--- src/rtl/camera_pixel_packer.sv ---
// Packs BYTES_PER_PIX camera beats per pixel, flags SOF/EOL, reports frame end and bad lines; CAM_CROP_EN adds a crop window.
// Latency 1 clk from last beat accept to out_valid; in_ready = !out_valid | out_ready (one-deep output stage, no loss).
module camera_pixel_packer #(
    parameter int IN_W          = 8,
    parameter int BYTES_PER_PIX = 2,
    parameter int LINE_COLS     = 640,
    parameter int COL_W         = 11,
    parameter int ROW_W         = 10,
    parameter int MSB_FIRST     = 0
) (
    input  logic                          clk,
    input  logic                          reset_n,
    input  logic                          in_valid,
    output logic                          in_ready,
    input  logic                          in_vsync,
    input  logic                          in_hsync,
    input  logic [IN_W-1:0]               in_data,
    output logic                          out_valid,
    input  logic                          out_ready,
    output logic [IN_W*BYTES_PER_PIX-1:0] out_data,
    output logic                          out_sof,
    output logic                          out_eol,
`ifdef CAM_CROP_EN
    input  logic [COL_W-1:0]              crop_x0,
    input  logic [COL_W-1:0]              crop_x1,
    input  logic [ROW_W-1:0]              crop_y0,
    input  logic [ROW_W-1:0]              crop_y1,
`endif
    output logic                          frame_done,
    output logic                          line_err
);

    localparam int OUT_W = IN_W * BYTES_PER_PIX;
    localparam int PH_W  = (BYTES_PER_PIX > 1) ? $clog2(BYTES_PER_PIX) : 1;
    localparam logic [PH_W-1:0]  PH_LAST  = PH_W'(BYTES_PER_PIX - 1);
    localparam logic [COL_W-1:0] COLS     = COL_W'(LINE_COLS);
    localparam logic [COL_W-1:0] COL_LAST = COL_W'(LINE_COLS - 1);
    localparam logic [COL_W-1:0] COL_MAX  = {COL_W{1'b1}};

    logic [PH_W-1:0]  phase;
    logic [COL_W-1:0] col;
    logic [ROW_W-1:0] row;
    logic             last_vsync;
    logic             last_hsync;
    logic             sof_pending;
    logic [IN_W-1:0]  beats [BYTES_PER_PIX];

    logic             accept;
    logic             active;
    logic             vs_rise;
    logic             vs_fall;
    logic             hs_fall;
    logic [PH_W-1:0]  phase_eff;
    logic [COL_W-1:0] col_eff;
    logic [COL_W-1:0] col_inc;
    logic             pix_done;
    logic             in_win;
    logic             eol_hit;
    logic             load;
    logic [OUT_W-1:0] pix_word;
    logic [IN_W-1:0]  beat_sel;

    assign in_ready = !out_valid || out_ready;
    assign accept   = in_valid && in_ready;
    assign active   = in_vsync && in_hsync;
    assign vs_rise  = in_vsync && !last_vsync;
    assign vs_fall  = !in_vsync && last_vsync;
    assign hs_fall  = !in_hsync && last_hsync;

    // A vsync rise restarts the frame on the same beat, so the beat itself sees cleared counters.
    assign phase_eff = (vs_rise || !active) ? '0 : phase;
    assign col_eff   = vs_rise ? '0 : col;
    assign col_inc   = (col_eff == COL_MAX) ? col_eff : col_eff + 1'b1;
    assign pix_done  = accept && active && (phase_eff == PH_LAST);
    assign load      = pix_done && in_win;

`ifdef CAM_CROP_EN
    logic [ROW_W-1:0] row_eff;
    assign row_eff = vs_rise ? '0 : row;
    assign in_win  = (col_eff >= crop_x0) && (col_eff <= crop_x1) &&
                     (row_eff >= crop_y0) && (row_eff <= crop_y1);
    assign eol_hit = (col_eff == crop_x1);
`else
    assign in_win  = 1'b1;
    assign eol_hit = (col_eff == COL_LAST);
`endif

    // The current beat completes the pixel, so it is spliced in combinationally rather than read back.
    always_comb begin
        pix_word = '0;
        beat_sel = '0;
        for (int i = 0; i < BYTES_PER_PIX; i++) begin
            beat_sel = (PH_W'(i) == phase_eff) ? in_data : beats[i];
            if (MSB_FIRST != 0) begin
                pix_word[(BYTES_PER_PIX-1-i)*IN_W +: IN_W] = beat_sel;
            end else begin
                pix_word[i*IN_W +: IN_W] = beat_sel;
            end
        end
    end

    always_ff @(posedge clk or negedge reset_n) begin
        if (!reset_n) begin
            phase       <= '0;
            col         <= '0;
            row         <= '0;
            last_vsync  <= 1'b0;
            last_hsync  <= 1'b0;
            sof_pending <= 1'b0;
            for (int i = 0; i < BYTES_PER_PIX; i++) begin
                beats[i] <= '0;
            end
        end else if (accept) begin
            last_vsync <= in_vsync;
            last_hsync <= in_hsync;

            if (active) begin
                beats[phase_eff] <= in_data;
                phase <= (phase_eff == PH_LAST) ? '0 : phase_eff + 1'b1;
            end else begin
                phase <= '0;
            end

            if (hs_fall || (vs_rise && !pix_done)) begin
                col <= '0;
            end else if (pix_done) begin
                col <= col_inc;
            end

            if (vs_fall || vs_rise) begin
                row <= '0;
            end else if (hs_fall) begin
                row <= row + 1'b1;
            end

            if (load) begin
                sof_pending <= 1'b0;
            end else if (vs_rise) begin
                sof_pending <= 1'b1;
            end
        end
    end

    always_ff @(posedge clk or negedge reset_n) begin
        if (!reset_n) begin
            out_valid  <= 1'b0;
            out_data   <= '0;
            out_sof    <= 1'b0;
            out_eol    <= 1'b0;
            frame_done <= 1'b0;
            line_err   <= 1'b0;
        end else begin
            frame_done <= accept && vs_fall;
            line_err   <= accept && hs_fall && ((col != COLS) || (phase != '0));
            if (load) begin
                out_valid <= 1'b1;
                out_data  <= pix_word;
                out_sof   <= sof_pending || vs_rise;
                out_eol   <= eol_hit;
            end else if (out_ready) begin
                out_valid <= 1'b0;
            end
        end
    end

endmodule
--- config.mk ---
export PLATFORM = asap7
export DESIGN_NAME = camera_pixel_packer
export DESIGN_NICKNAME = d
export VERILOG_FILES = /design/src/rtl/camera_pixel_packer.sv
export SDC_FILE = /design/constraint.sdc
export NUM_CORES = 1
export LEC_CHECK = 0
export BUFFER_PORTS_ARGS = -buffer_cell BUFx4_ASAP7_75t_R
export CAP_MARGIN = 20
export CORE_ASPECT_RATIO = 2
export CORE_MARGIN = 1.5
export CORE_UTILIZATION = 50
export CORNER = TC
export DETAILED_ROUTE_END_ITERATION = 10
export GPL_ROUTABILITY_DRIVEN = 0
export PLACE_DENSITY_LB_ADDON = 0.25
export SETUP_SLACK_MARGIN = 5.0
export SLEW_MARGIN = 40
export SYNTH_ARGS = -nofsm -noshare
export SYNTH_HDL_FRONTEND = slang
export SYNTH_SLANG_ARGS = --single-unit
--- constraint.sdc ---
# times in ps, capacitances in fF
create_clock -name clk -period 310 [get_ports clk]
set_clock_uncertainty 20 [all_clocks]
set_input_delay 46.5 -clock clk [delete_from_list [all_inputs] [get_ports clk]]
set_output_delay 46.5 -clock clk [all_outputs]
set_load 0.5 [all_outputs]
==> results of run 1 <==
layer usage:
metal | GRT usage (%) | vias up | wire length [um]
M1 | - | 903 | -
M2 | 11.4 | 1294 | 203
M3 | 15.0 | 102 | 364
M4 | 1.68 | 27 | 40
M5 | 2.90 | 0 | 32
M6 | 0 | 0 | 0
M7 | 0 | - | 0
metrics by stage:
step                cells  power (mW)  hold WS, ps
finish                406       0.368         3.39
global route          406       0.384         1.30
CTS                   405       0.372        0.311
detailed placement    386       0.270         38.5
global placement      386       0.270         37.7
floorplan             272       0.227         5.34
area by class of cell:
cell class	instances	area, sq um	area share (%)
Tie cell	44	1.92	4.46
Inverter	31	1.36	3.14
Sequential cell	44	16.7	38.7
Timing Repair Buffer	59	5.50	12.7
Tap cell	84	2.45	5.68
Clock buffer	7	0.787	1.83
Multi-Input combinational cell	136	14.4	33.3
Clock inverter	1	0.0729	0.169
final timing paths:
path | cells past startpoint | startpoint | slack, ps | to
setup / recovery | 4 | last_vsync | 20 | col[6]
hold / removal | 3 | in_vsync | 3 | frame_done
setup reg to reg | 4 | last_vsync | 20 | col[6]
hold reg to reg | 1 | out_sof | 38 | out_sof
max in group asynchronous | 3 | reset_n | 223 | last_hsync
min in group asynchronous | 3 | reset_n | 13 | out_data[2]
report_power, final:
part	total (mW)	switching, mW	internal [mW]
logic	0.0998	0.0415	0.0583
clock network	0.100	0.0528	0.0472
registers	0.169	0.0129	0.156
placed cells by master, fill, tap and decap left out, types with 5 or more instances in the layout:
cell type,n
NOR2x1,18
DFFASRHQNx1,44
OR3x1,9
AO21x1,22
AND3x1,5
NAND2x1,11
OA21x2,18
BUFx4,40
BUFx2,13
AND2x2,10
INVx1,31
BUFx3,12
TIEHIx1,44
OAI22x1,5
cells by family (layout without fill, tap and decap cells):
logic type | Yosys count | after routing | share of synthesized area (%)
AO/OA/AOI/OAI | 62 | 62 | 21.2
XOR/XNOR | 2 | 2 | 0.948
buffers and inverters | 48 | 98 | 8.14
flip-flops | 44 | 44 | 49.3
other | 1 | 44 | 0.129
AND/OR/NAND/NOR | 72 | 72 | 20.3
critical path: stages (launching register included):
cell and delay [ps]:
DFFASRHQNx1 93, AND2x2 57, OR4x1 46, XNOR2x2 30, AO221x1 24
==> key figures, run 1 <==
STA
  • Setup WS post-layout: between 15 and 20 ps
  • FMAX: roughly 3400 MHz
  • Final Hold Fails: 0
  • Min Tclk post-route: about 290 ps
  • Unrepaired setup endpoints after global routing: false
  • Setup TNS: 0 ps
  • Final setup fails: 0
  • Fin crit share: between 90% and 100%
  • Worst slew margin: between 60% and 70%
  • Least-Margin Pin Slew: between 100 and 150 ps
  • Final max-slew violation count: 0

Clock tree
  • Setup bufs post-CTS: 0
  • TritonCTS clock tree: done
  • Clk pin slew, worst setup/hold paths: 24 ps
  • Clock buffer depth: 2
  • Clock sinks: 44
  • Total CTS buffers: 5
  • CTS root buf: BUFx4
  • Post-CTS Resized: 0
  • Htree depth: 2
  • Hold Buf Count CTS: 11
  • Skew-Pair Late Insertion Delay: 57 ps

Global route
  • Global-route wire length before repair: around 1100 um
  • Total gr overflow: 0
  • Vias in the first global route: about 2300
  • Total track usage: 6.43%
  • Largest net degree at the start of global routing: 45

Layout
  • FILL cells: 350
  • Largest registers: out_data: 16 flops, col: 11 flops, beats: 8 flops
  • Diodes inserted: 0
  • Top reg by flops: out_data
  • Layout cell share with drive strength beyond 1: roughly a third
  • Final instance area: 43.1 sq um
  • Core Util, Final: 65.8%
  • Nets@finish: about 340
  • Area Growth Syn to Fin: 27.4%
  • Max FFs per register: 16

Synth
  • Synthesized cell area: roughly 34 sq um
  • Yosys warning count: 1
  • Synth cell types: 31
  • Most frequent cells after synthesis: DFFASRHQNx1, INVx1, AO21x1, NOR2x1, OA21x2
  • Syn Inst Count: 229
  • Number of synthesized register bits: 44
  • Largest cells by area after synthesis: DFFASRHQNx1, AO21x1, OA21x2, NOR2x1, INVx1
  • Seq/Total Area, Yosys: about half
  • Synth Flop Type: DFFASRHQNx1
  • Top cell type's share of synthesized area: 49.3%
  • Most frequent cell after synthesis: DFFASRHQNx1
  • Synth area leader: DFFASRHQNx1
  • Avg Inst Size Synth: approximately 0.15 sq um
  • Async SR Flop Fraction: between 90% and 100%

Placement
  • HPWL after DPL: roughly 480 um
  • Dpl ws: 26.1 ps
  • Placed Area: slightly above 40 sq um
  • PortBufs: 35

Status
  • Outcome: complete, no violations

Worst hold path
  • Worst min path class: in2reg

Drt
  • Via density: between 5 and 6
  • DR WL/cell: approximately 1.6 um
  • Total iterations of the first detailed-routing run: 3
  • Via count: about 2300
  • WL final: 640 um
  • Post-DRT Antenna Nets: 0
  • DR iter-0 viols: between 60 and 70
  • Drc violations: 0

Floorplan
  • Die width: about 8.8 um
  • FP Rows: 42
  • Die area: approximately 130 sq um
  • Ports: 36
  • CORE AREA: between 60 and 70 sq um
  • Die height: roughly 15 um
  • Initial Utilization: between 50% and 60%

Critical path
  • Critical path class: reg2reg
  • Worst EP arrival: slightly above 300 ps
  • CP Data Required Time: ~330 ps
  • CP endpoint kind: flip-flop
  • CP Max Fanout: 13
  • Startpoint Class: flip-flop

Power
  • P_leak: roughly 31 nW
  • IR drop worst, VDD: between 7 and 8 mV
  • P per Cell Area: 8540 mW/mm^2

Flow run
  • Max cap viols: 0
(Power assumes the default switching activity.)
==> run 2, diff against run 1 <==
--- a/config.mk
+++ b/config.mk
@@ -13,7 +13,9 @@
 export CORNER = TC
 export DETAILED_ROUTE_END_ITERATION = 10
 export GPL_ROUTABILITY_DRIVEN = 0
+export GPL_TIMING_DRIVEN = 0
 export PLACE_DENSITY_LB_ADDON = 0.25
+export REMOVE_ABC_BUFFERS = 1
 export SETUP_SLACK_MARGIN = 5.0
 export SLEW_MARGIN = 40
 export SYNTH_ARGS = -nofsm -noshare
==> key figures, run 2 (synthesis gave the netlist of run 1 again) <==
Status
  • Outcome: complete, no violations

STA
  • FMAX: around 3300 MHz
  • Setup WS post-layout: approximately 11 ps
  • Final Hold Fails: 0
  • Unrepaired setup endpoints after global routing: false
  • Worst slew margin: between 60 and 70%
  • Min Tclk post-route: approximately 300 ps
  • Fin crit share: a little over nine tenths
  • Least-Margin Pin Slew: approximately 110 ps
  • Final setup fails: 0
  • Final max-slew violation count: 0

Power
  • IR drop worst, VDD: about 6 mV
  • Tot Pwr: 0.366 mW
  • P_leak: between 30 and 40 nW
  • P per Cell Area: 8340 mW/mm^2

Placement
  • PortBufs: 35
  • Dpl cells: between 300 and 400
  • HPWL after DPL: 456 um
  • Dpl ws: -26.1 ps

Critical path
  • CP endpoint kind: flip-flop
  • Startpoint Class: flip-flop
  • Max stage delay on crit path: between 70 and 80 ps
  • Reg2Reg Setup Slack: roughly 11 ps
  • Worst path cell trace: OR4x2 -> OR4x2 -> OA211x2 -> OAI22x1
  • Worst EP arrival: between 300 and 400 ps
  • Critical path class: reg2reg
  • Critical path's slowest cell: OR4x2
  • CP Data Required Time: 327 ps
  • CP Max Fanout: 11
  • R2r endpoint: col[0]
  • Worst Reg-to-Reg Cells: 4
  • RR Startpoint: col[3]
  • Most used cell, CP: OR4x2

Worst hold path
  • Hold Path End: frame_done
  • Hold Crit Start: in_vsync
  • Worst min path class: in2reg
  • WHS Path Cells: 3

Global route
  • Global-route wire length before repair: a little over 1000 um
  • Vias in the first global route: ~2200
  • Largest net degree at the start of global routing: 45
  • Total track usage: 6.18%
  • Total gr overflow: 0

Clock tree
  • Clk pin slew, worst setup/hold paths: approximately 24 ps
  • Clock buffer depth: 2
  • TritonCTS clock tree: done
  • CTS root buf: BUFx4
  • Clock sinks: 44
  • Total CTS buffers: 5
  • Htree depth: 2
  • Skew-Pair Late Insertion Delay: about 57 ps

Drt
  • Via density: between 5 and 6
  • Total iterations of the first detailed-routing run: 3
  • DR iter-0 viols: 37
  • Post-DRT Antenna Nets: 0
  • Via count: 2366
  • Drc violations: 0
  • WL final: 623 um
  • DR WL/cell: about 1.5 um

Flow run
  • Max cap viols: 0

Layout
  • Most frequent cells in the layout: DFFASRHQNx1, TIEHIx1, BUFx4
  • Largest registers: out_data: 16 flops, col: 11 flops, beats: 8 flops
  • Top reg by flops: out_data
  • Max FFs per register: 16
  • Nets@finish: roughly 340
  • Layout cell share with drive strength beyond 1: 36.1%
  • Final cell count without fillers: ~400
  • Diodes inserted: 0
  • FILL cells: 375
  • Area Growth Syn to Fin: 29.7%

Floorplan
  • CORE AREA: around 66 sq um
  • Ports: 36
  • FP Rows: between 40 and 50
  • Die height: between 10 and 15 um
  • Die area: between 100 and 150 sq um
  • Initial Utilization: 51.6%
  • Die width: roughly 8.8 um
-- run 2: layout make-up --
type	instances	area (sq um)	area share (%)
inverter	31	1.36	3.09
multi-input combinational	136	14.4	32.8
tap	84	2.45	5.58
tie	44	1.92	4.39
sequential	44	16.7	38.0
clock buffer	7	0.787	1.79
timing repair buffer	65	6.28	14.3
-- run 2: report_power, final --
group	switching (mW)	internal, mW
clock network	0.0502	0.0459
logic	0.0424	0.0594
registers	0.0121	0.156
total	0.105	0.261
-- run 2: critical path: cells and delay by family, from the launching register on --
family	cells	cell delay [ps]
AO/OA/AOI/OAI	2	55
flip-flops	1	66
AND/OR/NAND/NOR	2	136
-- run 2: metal layers --
metal / up-vias / global-route usage (%) / wire (um)
M5: 0 / 2.42 / 26
M4: 30 / 1.40 / 35
M3: 110 / 14.1 / 354
M2: 1312 / 11.9 / 207
M6: 0 / 0 / 0
M7: - / 0 / 0
M1: 914 / - / -
-- run 2: timing repair --
item | 4_1_cts | 5_1_grt
endpoints found under the hold margin | 53 | 2
setup buffers | 6 | 8
pin swaps | 0 | 1
endpoints found under the setup margin | 23 | 11
resized for setup | 2 | 1
hold buffers | 10 | 2
-- run 2: worst max-delay path by stage --
stage	from	to	slack, ps	depth (start not counted)
2_1_floorplan	last_vsync	col[9]	-35	4
4_1_cts	col[4]	col[3]	9	4
6_report	col[3]	col[0]	11	4
5_1_grt	col[3]	col[0]	8	4
3_5_place_dp	col[0]	col[3]	-26	4
3_3_place_gp	last_vsync	col[5]	-74	4
-- run 2: through the flow --
stage	setup TNS, ps	utilization, %	instance area [sq um]	hold WS [ps]
after floorplan	-391	-	34.3	5.34
after global placement	-1411	61.6	40.3	37.8
after detailed placement	-177	62.4	40.9	38.5
after CTS	0	65.7	43.0	1.09
after global routing	0	67.0	43.9	1.16
final	0	67.0	43.9	2.86
==> run 3, diff against run 2 <==
--- a/config.mk
+++ b/config.mk
@@ -14,7 +14,8 @@
 export DETAILED_ROUTE_END_ITERATION = 10
 export GPL_ROUTABILITY_DRIVEN = 0
 export GPL_TIMING_DRIVEN = 0
-export PLACE_DENSITY_LB_ADDON = 0.25
+export PLACE_DENSITY = 0.81
+export RECOVER_POWER = 100
 export REMOVE_ABC_BUFFERS = 1
 export SETUP_SLACK_MARGIN = 5.0
 export SLEW_MARGIN = 40
==> key figures, run 3 (synthesis gave the netlist of run 1 again) <==
Status
  • Outcome: complete, no violations

Floorplan
  • CORE AREA: 65.5 sq um
  • Initial Utilization: between 50% and 60%
  • Ports: 36
  • Die height: 14.6 um
  • Die width: roughly 8.8 um
  • FP Rows: 42
  • Die area: 129 sq um

Critical path
  • Worst path cell trace: OR3x1 -> OR4x2 -> OA211x2 -> OAI22x1
  • Top delay family on crit path: simple AND/OR/NAND/NOR gates
  • Worst EP arrival: 314 ps
  • Critical path's slowest cell: DFFASRHQNx1
  • CP endpoint kind: flip-flop
  • WP buf/inv: 0
  • CP Data Required Time: between 300 and 400 ps
  • Max stage delay on crit path: approximately 84 ps
  • Startpoint Class: flip-flop
  • Critical path class: reg2reg
  • CP Max Fanout: 7

Drt
  • Via count: 2345
  • Post-DRT Antenna Nets: 0
  • Total iterations of the first detailed-routing run: 4
  • DR WL/cell: between 1.5 and 2 um
  • DR iter-0 viols: just under 80
  • Via density: a little under 6
  • WL M3: around 380 um
  • Drc violations: 0
  • WL final: ~640 um
  • WL M4: 34 um
  • M2 WL: between 150 and 200 um

STA
  • WHS: 2.56 ps
  • Least-Margin Pin Slew: approximately 200 ps
  • Final max-slew violation count: 0
  • Unrepaired setup endpoints after global routing: false
  • FMAX: between 3000 and 4000 MHz
  • Final setup fails: 0
  • Min Tclk post-route: about 300 ps
  • Worst slew margin: between 30% and 40%
  • Fin crit share: 95.9%
  • Final Hold Fails: 0
  • Setup TNS: 0 ps

Clock tree
  • Clk pin slew, worst setup/hold paths: between 20 and 25 ps
  • Clock sinks: 44
  • CTS root buf: BUFx4
  • TritonCTS clock tree: done
  • Clock buffer depth: 2
  • Htree depth: 2
  • Skew-Pair Late Insertion Delay: about 56 ps
  • Total CTS buffers: 5

Placement
  • PortBufs: 35
  • HPWL after DPL: around 460 um
  • Placed Area: between 40 and 50 sq um

Layout
  • Register area: ~17 sq um
  • Top reg by flops: out_data
  • Layout cell share with drive strength beyond 1: a little over a third
  • Largest registers: out_data: 16 flops, col: 11 flops, beats: 8 flops
  • Max FFs per register: 16
  • Most frequent cells in the layout: DFFASRHQNx1, TIEHIx1, BUFx4
  • Area Growth Syn to Fin: 28.2%
  • Nets@finish: ~340
  • FILL cells: roughly 380
  • Final instance area: about 43 sq um
  • Diodes inserted: 0
  • Multi-input gate area: roughly 14 sq um

Flow run
  • Max cap viols: 0

Global route
  • Largest net degree at the start of global routing: 45
  • Total gr overflow: 0
  • Global-route wire length before repair: ~1000 um
  • Vias in the first global route: 2300
  • Total track usage: under 10%

Power
  • P_leak: about 32 nW
  • IR drop worst, VDD: between 5 and 6 mV
  • P per Cell Area: 8420 mW/mm^2

Worst hold path
  • Worst min path class: in2reg
## run 3: changes by cell type in the layout (fill, tap and decap cells not counted)
cell    before  now
BUFx6f       4    3
BUFx3       13    4
BUFx4       40   39
AND3x2       1    0
OR4x1        2    3
OR4x2        3    2
AND3x4       0    1
BUFx2       13   19
## run 3: path summary, 6_finish.rpt
kind	startpoint	to	slack, ps	cells past startpoint
worst max-delay path	col[4]	col[0]	13	4
worst min-delay path	out_ready	out_valid	3	3
worst max register to register	col[4]	col[0]	13	4
worst min register to register	out_sof	out_sof	38	1
max in group asynchronous	reset_n	beats[15]	193	3
min in group asynchronous	reset_n	out_valid	34	3
## run 3: layout make-up
type	instances	share of cell area (%)
repair buffers	60	13.1
tie cells	44	4.44
inverters	31	3.13
multi-input cells	136	33.4
clock buffers	7	1.82
flip-flops and latches	44	38.5
well taps	84	5.65
## run 3: routing by layer
layer | vias up | share of wire (%) | global-route usage, %
M3 | 113 | 60 | 14.8
M7 | - | 0 | 0
M5 | 0 | 3.8 | 2.36
M1 | 904 | - | -
M2 | 1299 | 31 | 11.0
M4 | 29 | 5.3 | 1.40
M6 | 0 | 0 | 0
## run 3: what timing repair did
item                                   CTS  global route
setup buffers                            7             4
hold buffers                            10             1
endpoints found under the hold margin   53             4
setup endpoints to repair               23             2
gates resized for setup                  3             1
pin swaps                                1             1
## run 3: worst min-delay path: stages
cell,delay (ps)
BUFx4,21
OR2x2,20
NAND2x1,8
## run 3: report_power, final
group / internal, mW / leakage [nW] / total [mW] / switching [mW]
combinational: 0.0583 / 24.0 / 0.101 / 0.0427
sequential: 0.156 / 6.99 / 0.168 / 0.0121
clock: 0.0460 / 0.972 / 0.0965 / 0.0506
## run 3: metrics by stage
| stage | util, % | worst slack [ps] | instances | power (mW) |
|---|---|---|---|---|
| finish | 66.2 | 12.7 | 406 | 0.365 |
| global route | 66.2 | 8.77 | 406 | 0.380 |
| CTS | 65.6 | 12.9 | 401 | 0.368 |
| detailed placement | 62.2 | -24.7 | 377 | 0.270 |
| global placement | 61.6 | -71.6 | 374 | 0.268 |
| floorplan | - | -35.1 | 255 | 0.224 |
